==> config.mk <==
export PLATFORM = ihp-sg13g2
export DESIGN_NAME = alu_seq
export DESIGN_NICKNAME = d
export VERILOG_FILES = /design/src/rtl/alu_seq.sv
export SDC_FILE = /design/constraint.sdc
export NUM_CORES = 1
export LEC_CHECK = 0
export ABC_AREA = 1
export BUFFER_PORTS_ARGS = -buffer_cell sg13g2_buf_2
export CORE_MARGIN = 25
export CORE_UTILIZATION = 44
export DETAILED_ROUTE_END_ITERATION = 6
export SLEW_MARGIN = 20
export SYNTH_ARGS = -nofsm -noshare
export SYNTH_HDL_FRONTEND = slang
export SYNTH_SLANG_ARGS = --single-unit
==> constraint.sdc <==
create_clock -name clk -period 3.7 [get_ports clk]
set_clock_uncertainty 0.05 [all_clocks]
set_input_delay 0.74 -clock clk [delete_from_list [all_inputs] [get_ports clk]]
set_output_delay 0.74 -clock clk [all_outputs]
set_load 0.02 [all_outputs]
==> src/rtl/alu_seq.sv <==
// Sequential ALU with a valid/ready handshake. Shifts iterate one bit per cycle
// and multiply is shift-add over N cycles; the accept edge performs the first iteration.
module alu_seq #(
   parameter int N = 4
) (
   input  logic         clk,
   input  logic         rst,
   input  logic         in_valid,
   output logic         in_ready,
   input  logic [N-1:0] a,
   input  logic [N-1:0] b,
   input  logic [3:0]   sel,
   output logic         out_valid,
   input  logic         out_ready,
   output logic [N-1:0] result,
   output logic [3:0]   flags,
   output logic         err
);
   localparam int SW = $clog2(N);
   localparam int CW = SW + 1;

   localparam logic [3:0] OP_NOT = 4'b0000;
   localparam logic [3:0] OP_AND = 4'b0001;
   localparam logic [3:0] OP_OR  = 4'b0010;
   localparam logic [3:0] OP_XOR = 4'b0011;
   localparam logic [3:0] OP_SHR = 4'b0100;
   localparam logic [3:0] OP_SHL = 4'b0101;
   localparam logic [3:0] OP_ASR = 4'b0110;
   localparam logic [3:0] OP_ROL = 4'b0111;
   localparam logic [3:0] OP_ADD = 4'b1000;
   localparam logic [3:0] OP_SUB = 4'b1001;
   localparam logic [3:0] OP_MUL = 4'b1010;
   localparam logic [3:0] OP_CMP = 4'b1011;

   typedef enum logic [1:0] {IDLE, BUSY, DONE} state_t;

   state_t         state;
   logic [3:0]     op_r;
   logic [N-1:0]   sh_r;
   logic [2*N-1:0] acc_r;
   logic [2*N-1:0] mc_r;
   logic [N-1:0]   mp_r;
   logic [CW-1:0]  cnt_r;

   logic [3:0]     cur_op;
   logic [N-1:0]   cur_sh;
   logic [2*N-1:0] cur_acc;
   logic [2*N-1:0] cur_mc;
   logic [N-1:0]   cur_mp;
   logic [CW-1:0]  cur_cnt;
   logic [N-1:0]   nxt_sh;
   logic [2*N-1:0] nxt_acc;
   logic           out_bit;
   logic           last;
   logic           multi;
   logic [N-1:0]   fin_result;
   logic [3:0]     fin_flags;

   logic [N:0]     sum;
   logic [N:0]     diff;
   logic [N-1:0]   sc_result;
   logic [N-1:0]   sc_zsrc;
   logic           sc_c;
   logic           sc_v;
   logic           sc_err;
   logic [3:0]     sc_flags;

   // Iteration datapath: in IDLE it works straight off the inputs so the accept edge
   // already performs iteration one; in BUSY it works off the saved registers.
   always_comb begin
      cur_op  = (state == IDLE) ? sel : op_r;
      cur_sh  = (state == IDLE) ? a : sh_r;
      cur_acc = (state == IDLE) ? '0 : acc_r;
      cur_mc  = (state == IDLE) ? {{N{1'b0}}, a} : mc_r;
      cur_mp  = (state == IDLE) ? b : mp_r;
      if (state == IDLE)
         cur_cnt = (sel == OP_MUL) ? CW'(N) : {1'b0, b[SW-1:0]};
      else
         cur_cnt = cnt_r;
      multi = (sel == OP_MUL) ||
              ((sel[3:2] == 2'b01) && (b[SW-1:0] != '0));

      nxt_sh  = cur_sh;
      out_bit = 1'b0;
      case (cur_op)
         OP_SHR: begin nxt_sh = {1'b0, cur_sh[N-1:1]};         out_bit = cur_sh[0];   end
         OP_SHL: begin nxt_sh = {cur_sh[N-2:0], 1'b0};         out_bit = cur_sh[N-1]; end
         OP_ASR: begin nxt_sh = {cur_sh[N-1], cur_sh[N-1:1]};  out_bit = cur_sh[0];   end
         OP_ROL: begin nxt_sh = {cur_sh[N-2:0], cur_sh[N-1]};  out_bit = 1'b0;        end
         default: ;
      endcase
      nxt_acc = cur_acc + (cur_mp[0] ? cur_mc : '0);
      last    = (cur_cnt == CW'(1));

      if (cur_op == OP_MUL) begin
         fin_result = nxt_acc[N-1:0];
         fin_flags  = {nxt_acc[N-1], nxt_acc[N-1:0] == '0, 1'b0, nxt_acc[2*N-1:N] != '0};
      end else begin
         fin_result = nxt_sh;
         fin_flags  = {nxt_sh[N-1], nxt_sh == '0, out_bit, 1'b0};
      end
   end

   always_comb begin
      sum       = {1'b0, a} + {1'b0, b};
      diff      = {1'b0, a} - {1'b0, b};
      sc_result = '0;
      sc_c      = 1'b0;
      sc_v      = 1'b0;
      sc_err    = 1'b0;
      case (sel)
         OP_NOT: sc_result = ~a;
         OP_AND: sc_result = a & b;
         OP_OR:  sc_result = a | b;
         OP_XOR: sc_result = a ^ b;
         OP_SHR, OP_SHL, OP_ASR, OP_ROL: sc_result = a;
         OP_ADD: begin
            sc_result = sum[N-1:0];
            sc_c      = sum[N];
            sc_v      = (a[N-1] == b[N-1]) && (sum[N-1] != a[N-1]);
         end
         OP_SUB, OP_CMP: begin
            sc_result = (sel == OP_CMP) ? a : diff[N-1:0];
            sc_c      = diff[N];
            sc_v      = (a[N-1] != b[N-1]) && (diff[N-1] != a[N-1]);
         end
         default: sc_err = 1'b1;
      endcase
      sc_zsrc  = (sel == OP_CMP) ? diff[N-1:0] : sc_result;
      sc_flags = sc_err ? 4'b0000 : {sc_zsrc[N-1], sc_zsrc == '0, sc_c, sc_v};
   end

   always_ff @(posedge clk) begin
      if (rst) begin
         state     <= IDLE;
         in_ready  <= 1'b1;
         out_valid <= 1'b0;
         result    <= '0;
         flags     <= '0;
         err       <= 1'b0;
         op_r      <= '0;
         sh_r      <= '0;
         acc_r     <= '0;
         mc_r      <= '0;
         mp_r      <= '0;
         cnt_r     <= '0;
      end else begin
         case (state)
            IDLE: begin
               if (in_valid) begin
                  in_ready <= 1'b0;
                  op_r     <= sel;
                  if (!multi) begin
                     result    <= sc_result;
                     flags     <= sc_flags;
                     err       <= sc_err;
                     out_valid <= 1'b1;
                     state     <= DONE;
                  end else begin
                     sh_r  <= nxt_sh;
                     acc_r <= nxt_acc;
                     mc_r  <= cur_mc << 1;
                     mp_r  <= cur_mp >> 1;
                     cnt_r <= cur_cnt - CW'(1);
                     if (last) begin
                        result    <= fin_result;
                        flags     <= fin_flags;
                        err       <= 1'b0;
                        out_valid <= 1'b1;
                        state     <= DONE;
                     end else begin
                        state <= BUSY;
                     end
                  end
               end
            end
            BUSY: begin
               sh_r  <= nxt_sh;
               acc_r <= nxt_acc;
               mc_r  <= cur_mc << 1;
               mp_r  <= cur_mp >> 1;
               cnt_r <= cur_cnt - CW'(1);
               if (last) begin
                  result    <= fin_result;
                  flags     <= fin_flags;
                  err       <= 1'b0;
                  out_valid <= 1'b1;
                  state     <= DONE;
               end
            end
            DONE: begin
               if (out_ready) begin
                  out_valid <= 1'b0;
                  in_ready  <= 1'b1;
                  state     <= IDLE;
               end
            end
            default: state <= IDLE;
         endcase
      end
   end
endmodule

==> summary.md, run 1 <==
| Metric | Value |
|---|---|
| Number of routed nets with antenna violations | 0 |
| WHS Endpoint | op_r[3] |
| Crit. End Element | register |
| Setup Buffers After CTS | 0 |
| GPL Wtd Cong | 0.504 |
| Reg2Reg Depth | 14 |
| Die ar. | 26800 µm² |
| Detailed-route via count | 3019 |
| Hold crit path type | register to register |
| Worst vdd ir | 2.25 mV |
| Ys Warns | 1 |
| Hold Startpoint | op_r[3] |
| Vias in the first global route | 3138 |
| Pins Over Slew Limit | 0 |
| Number of max-cap violations | 0 |
| P_leak | 0.391 µW |
| Slew HR | 87.8% |
| Seq cells post-synth | 42 |
| Row count | 29 |
| Clock buffer depth | 2 |
| Design area | 6320 µm² |
| Clk Latency, worst-skew pair | 0.23 ns |
| Startpoint types | input pin |
| Global-route wire length before repair | 19000 µm |
| Area of the mapped netlist | 5680 µm² |
| Final Critical Period | 2.15 ns |
| DRC | 0 |
| Htree depth | 3 |
| Fmax | 466 MHz |
| Area growth syn-to-layout | 11.3% |
| Filler Cells Inserted | 777 |
| CP max FO | 8 |
| Via density | 5.59 |
| Reg2Reg Setup Slack | 1.59 ns |
| Main combinational cell family by area after synthesis | simple AND/OR/NAND/NOR gates |
| Largest net degree at the start of global routing | 9 |
| CTS Hold Bufs | 0 |
| I/O Pins | 27 |
| CP max stage delay | 0.22 ns |
| Unrepaired setup endpoints after global routing | no |
| Final net count | 552 |
| Antenna diodes | 0 |
| Post-synthesis mux area share | 0.319% |
| PD cells | 176 nW/µm² |
| Worst Path Required | 3.75 ns |
| Chip width | 164 µm |
| Clock sinks | 42 |
| Core ar. | 12400 µm² |
| Clock-pin slew on the worst setup and hold paths | 0.04 ns |
| Placed Area | 6160 µm² |
| Seq/Total Area, Yosys | 36.2% |
| Share of cells above drive strength 1 | 13.3% |
| Kind of critical path | input pin to register |
| Core utilization of the finished layout | 51.1% |
| Initial antenna violation count | 0 |
| Gr ovfl total | 0 |
| Worst Tran Pin Value | 0.306 ns |
| Port Buffer Count | 26 |
| Reg-to-reg startpoint | state[0] |
| Final TNS setup | 0 ns |
| Resize count post-CTS | 0 |
| Drt initial violations | 198 |
| Slowest CP cell | nor3_2 |
| CP arrival | 2.20 ns |
| XOR/XNOR Fraction of Synth Area | 3.07% |
| Hold depth | 2 |
| Total GRT Usage | 6.15% |
| Die H | 164 µm |
| Compound-Gate Fraction of Synth Area | 21.7% |
| Synth Instances | 455 |
| TritonCTS Buffers | 9 |
| Drt first pass iters | 4 |
| TritonCTS clock tree | built |
| CTS root buffer | buf_4 |
| RR Endpoint | result[2] |
| Routed WL per cell | 21.3 µm |
| Final setup fails | 0 |
| Routed wire length | 11500 µm |
| Post-synthesis simple-gate area fraction | 28.3% |
| Final Cycle Share | 58.0% |
| Initial Utilization | 45.9% |
| Fin. Hold Viols | 0 |
| Dpl hpwl | 9390 µm |
| Library cells used by synthesis | 33 |
| Status | finished, final reports clean |
| Tap cells | 0 |
| Max-fanout violation count | 0 |
| Critical path cell sequence | buf_2 -> inv_1 -> nor2_2 -> nand2_2 -> a22oi_1 -> inv_1 -> nor3_2 -> inv_2 -> nor3_1 -> a22oi_1 -> o21ai_1 -> nand2_1 -> a21oi_1 |
| Post-Syn Area per Cell | 12.5 µm² |
==> worst max path at each step <==
stage / from / endpoint / slack, ns / depth (start not counted)
finish: sel[1] / result[2] / 1.55 / 13
global route: sel[1] / result[0] / 1.37 / 13
CTS: sel[3] / result[2] / 1.61 / 13
detailed placement: sel[3] / result[2] / 1.36 / 13
global placement: sel[1] / result[0] / 1.36 / 13
floorplan: a[1] / flags[2] / 1.67 / 16
==> report_power, final <==
part           switching (µW)  internal (µW)  total, µW
combinational             154           76.3        230
sequential               15.3            661        676
clock                     110           94.3        205
==> cell usage in the layout (no fill, tap or decap) <==
| cell type | count |
|---|---|
| inv_1 | 69 |
| a21oi_1 | 59 |
| o21ai_1 | 50 |
| nand2_1 | 46 |
| nor2_1 | 45 |
| dfrbpq_1 | 42 |
| tiehi | 42 |
| buf_2 | 26 |
| buf_1 | 20 |
| nand2_2 | 19 |
| nand3_1 | 19 |
| a22oi_1 | 15 |
| nor2b_1 | 12 |
| nor3_1 | 10 |
| buf_4 | 9 |
| nand2b_1 | 8 |
| nor2_2 | 7 |
| xor2_1 | 7 |
| xnor2_1 | 5 |
| nand4_1 | 5 |
| inv_2 | 4 |
| nor3_2 | 3 |
| nor4_1 | 3 |
| nand3b_1 | 3 |
| a21o_1 | 2 |
| and2_1 | 2 |
| a21oi_2 | 2 |
| a221oi_1 | 2 |
| inv_4 | 1 |
| mux2_1 | 1 |
| nor2b_2 | 1 |
| and3_1 | 1 |
==> registers in the layout, summed over array words and instances (netlist names), 2 cells and up <==
register and flops:
state 2, mp_r 3, sh_r 4, mc_r 7
op_r 4, acc_r 8, cnt_r 3, flags 4
result 4
==> metrics by stage <==
stage / hold WS [ns] / power, µW / setup slack (ns) / std cells
final: 0.244 / 1110 / 1.55 / 540
after floorplan: 0.216 / 854 / 1.67 / 496
after global placement: 0.230 / 910 / 1.36 / 525
after detailed placement: 0.234 / 912 / 1.36 / 525
after global routing: 0.262 / 1170 / 1.37 / 540
after CTS: 0.250 / 1120 / 1.61 / 540
==> critical path: cells and delay by family <==
kind / cells / cell delay, ns
AO/OA/AOI/OAI: 4 / 0.40
buffers and inverters: 4 / 0.37
AND/OR/NAND/NOR: 5 / 0.68
==> synth_stat cells (all sizes together) <==
library cell	count	share of area, %
a21o	2	0.45
a21oi	61	9.9
a221oi	2	0.51
a22oi	15	2.9
and2	2	0.32
and3	1	0.22
buf	17	3.5
dfrbpq	42	36
inv	68	6.7
mux2	1	0.32
nand2	65	9.5
nand2b	8	1.3
nand3	19	3.0
nand3b	3	0.67
nand4	5	0.96
nor2	52	7.1
nor2b	13	2.1
nor3	13	2.5
nor4	3	0.57
o21ai	50	8.0
tiehi	1	0.13
xnor2	5	1.3
xor2	7	1.8
==> cell families (layout without fill, tap and decap cells) <==
kind of cell	count (synthesis)	in the layout
XOR/XNOR	12	12
other	1	42
multiplexers	1	1
flip-flops	42	42
buffers and inverters	85	129
AO/OA/AOI/OAI	130	130
AND/OR/NAND/NOR	184	184
==> area by class of cell <==
cell class / count / area [µm²] / share of cell area (%)
tie cells: 42 / 305 / 4.82
clock buffers: 9 / 131 / 2.07
flip-flops and latches: 42 / 2060 / 32.5
clock inverters: 6 / 32.7 / 0.516
repair buffers: 46 / 381 / 6.03
multi-input cells: 327 / 3030 / 48.0
inverters: 68 / 383 / 6.05
==> metal layers <==
metal	part of all wire [%]	vias to the layer above	wire (µm)	GRT usage (%)
Metal5	0	-	0	0
Metal3	46	45	5320	10.1
Metal2	51	1314	5890	15.0
Metal4	2.6	0	301	0
Metal1	-	1660	-	-
No activity file was read; power rests on OpenSTA's default activity.
==> run 2: changes to the inputs <==
==> constraint.sdc (replaced) <==
create_clock -name clk -period 1.75 [get_ports clk]
set_clock_uncertainty 0.05 [all_clocks]
set_input_delay 0.35 -clock clk [delete_from_list [all_inputs] [get_ports clk]]
set_output_delay 0.35 -clock clk [all_outputs]
set_load 0.02 [all_outputs]
==> run 2 against run 1 <==
Effect of this change: first-iteration DRC count increased by 38%; global-route usage increased by 0.28 points; total power increased by 120%; wire length increased by 7.7%; core utilization increased by 4.8 points; critical path type is now register to register.
==> summary.md, run 2 (synthesis gave the netlist of run 1 again) <==
| Metric | Value |
|---|---|
| Clock sinks | 42 |
| Final Cycle Share | 98.1% |
| Slew HR | 89.8% |
| Worst vdd ir | 3.99 mV |
| CP max FO | 7 |
| Hold crit path type | input pin to register |
| Port Buffer Count | 26 |
| Drt initial violations | 274 |
| Gr ovfl total | 0 |
| CTS Hold Bufs | 0 |
| Dpl hpwl | 9910 µm |
| Final setup fails | 0 |
| Drt first pass iters | 4 |
| GPL Wtd Cong | 0.503 |
| Register bank with the most flops | acc_r |
| Core utilization of the finished layout | 56.0% |
| Htree depth | 3 |
| Unrepaired setup endpoints after global routing | yes |
| Most frequent cells in the layout | buf_1, inv_1, a21oi_1 |
| Share of cells above drive strength 1 | 16.5% |
| Antenna diodes | 0 |
| Fin. Hold Viols | 0 |
| Number of routed nets with antenna violations | 0 |
| Chip width | 164 µm |
| TritonCTS Buffers | 9 |
| Area growth syn-to-layout | 21.8% |
| Clock buffer depth | 2 |
| CP arrival | 1.78 ns |
| I/O Pins | 27 |
| Initial Utilization | 45.9% |
| P_leak | 0.361 µW |
| Kind of critical path | register to register |
| Row count | 29 |
| Global-route wire length before repair | 19800 µm |
| Worst Tran Pin Value | 0.255 ns |
| Clk Latency, worst-skew pair | 0.24 ns |
| Max-fanout violation count | 0 |
| Clock-pin slew on the worst setup and hold paths | 0.05 ns |
| Core ar. | 12400 µm² |
| TritonCTS clock tree | built |
| Tap cells | 0 |
| Largest net degree at the start of global routing | 9 |
| Worst Setup Slack, final | 0.0328 ns |
| DRC | 0 |
| Detailed-route via count | 3382 |
| Final Critical Period | 1.72 ns |
| Die H | 164 µm |
| Crit. End Element | register |
| Setup WS pre-CTS | -0.0249 ns |
| Number of max-cap violations | 0 |
| Final net count | 618 |
| CTS root buffer | buf_4 |
| Commonest non-fill, non-tap cell in the layout | buf_1 |
| Reg2Reg Setup Slack | 0.03 ns |
| Status | finished, final reports clean |
| PD cells | 355 nW/µm² |
| Max reg flops | 8 |
| Fmax | 582 MHz |
| Worst Path Required | 1.81 ns |
| Routed WL per cell | 20.5 µm |
| Startpoint types | register |
| Top flop regs | acc_r (8), mc_r (7) |
| Hold Slack | 0.243 ns |
| Pins Over Slew Limit | 0 |
| Vias in the first global route | 3333 |
| Initial antenna violation count | 0 |
| Die ar. | 26800 µm² |
| Total GRT Usage | 6.42% |
| Total power | 2460 µW |
| Routed wire length | 12400 µm |
| Via density | 5.58 |
## run 2: repair_timing
| action | in CTS | in global routing |
|---|---|---|
| gates resized for setup | 1 | 14 |
| endpoints found under the setup margin | 1 | 13 |
| pin swaps | 0 | 11 |
| setup buffers | 0 | 15 |
## run 2: path summary, 6_finish.rpt
check / from / end / cells past startpoint
setup reg to reg: state[1] / flags[0] / 18
hold / removal: rst / state[0] / 2
setup / recovery: state[1] / flags[0] / 18
hold reg to reg: op_r[2] / op_r[2] / 2
## run 2: area by class of cell
| class | count | area (µm²) |
|---|---|---|
| clock buffer | 9 | 131 |
| clock inverter | 6 | 32.7 |
| fill | 765 | 5440 |
| inverter | 68 | 385 |
| multi-input combinational | 327 | 3070 |
| sequential | 42 | 2060 |
| tie | 42 | 305 |
| timing repair buffer | 112 | 936 |
## run 2: where the power goes
group	total, µW	internal, µW	switching [µW]
clock	444	200	244
sequential	1430	1400	32.4
combinational	588	228	360
total	2460	1820	636
## run 2: critical path: stages, from the launching register on
cell      delay, ns
dfrbpq_1       0.20
buf_2          0.10
inv_2          0.04
nand2_2        0.08
nand2_2        0.07
nand2_2        0.08
nand3_1        0.14
o21ai_1        0.18
nand2_2        0.09
nand2_2        0.05
nand2_2        0.05
nand2_2        0.04
nand2_2        0.05
nand2_2        0.04
xor2_1         0.14
nor2_2         0.06
nand2_2        0.04
nand2_2        0.05
a21oi_2        0.06
## run 2: per-stage QoR
stage                     setup TNS [ns]  cell area [µm²]  std cells
after floorplan                        0             5980        496
after global placement           -0.0962             6570        576
after detailed placement         -0.0762             6570        576
final                                  0             6920        606
after CTS                       -0.00640             6740        591
after global routing              -0.586             6920        606
## run 2: per-layer routing
metal   GRT usage [%]  vias up  wire, µm
Metal2           15.2     1510      6040
Metal3           10.9       82      5820
Metal1              -     1790         -
Metal5              0        -         0
Metal4              0        0       539
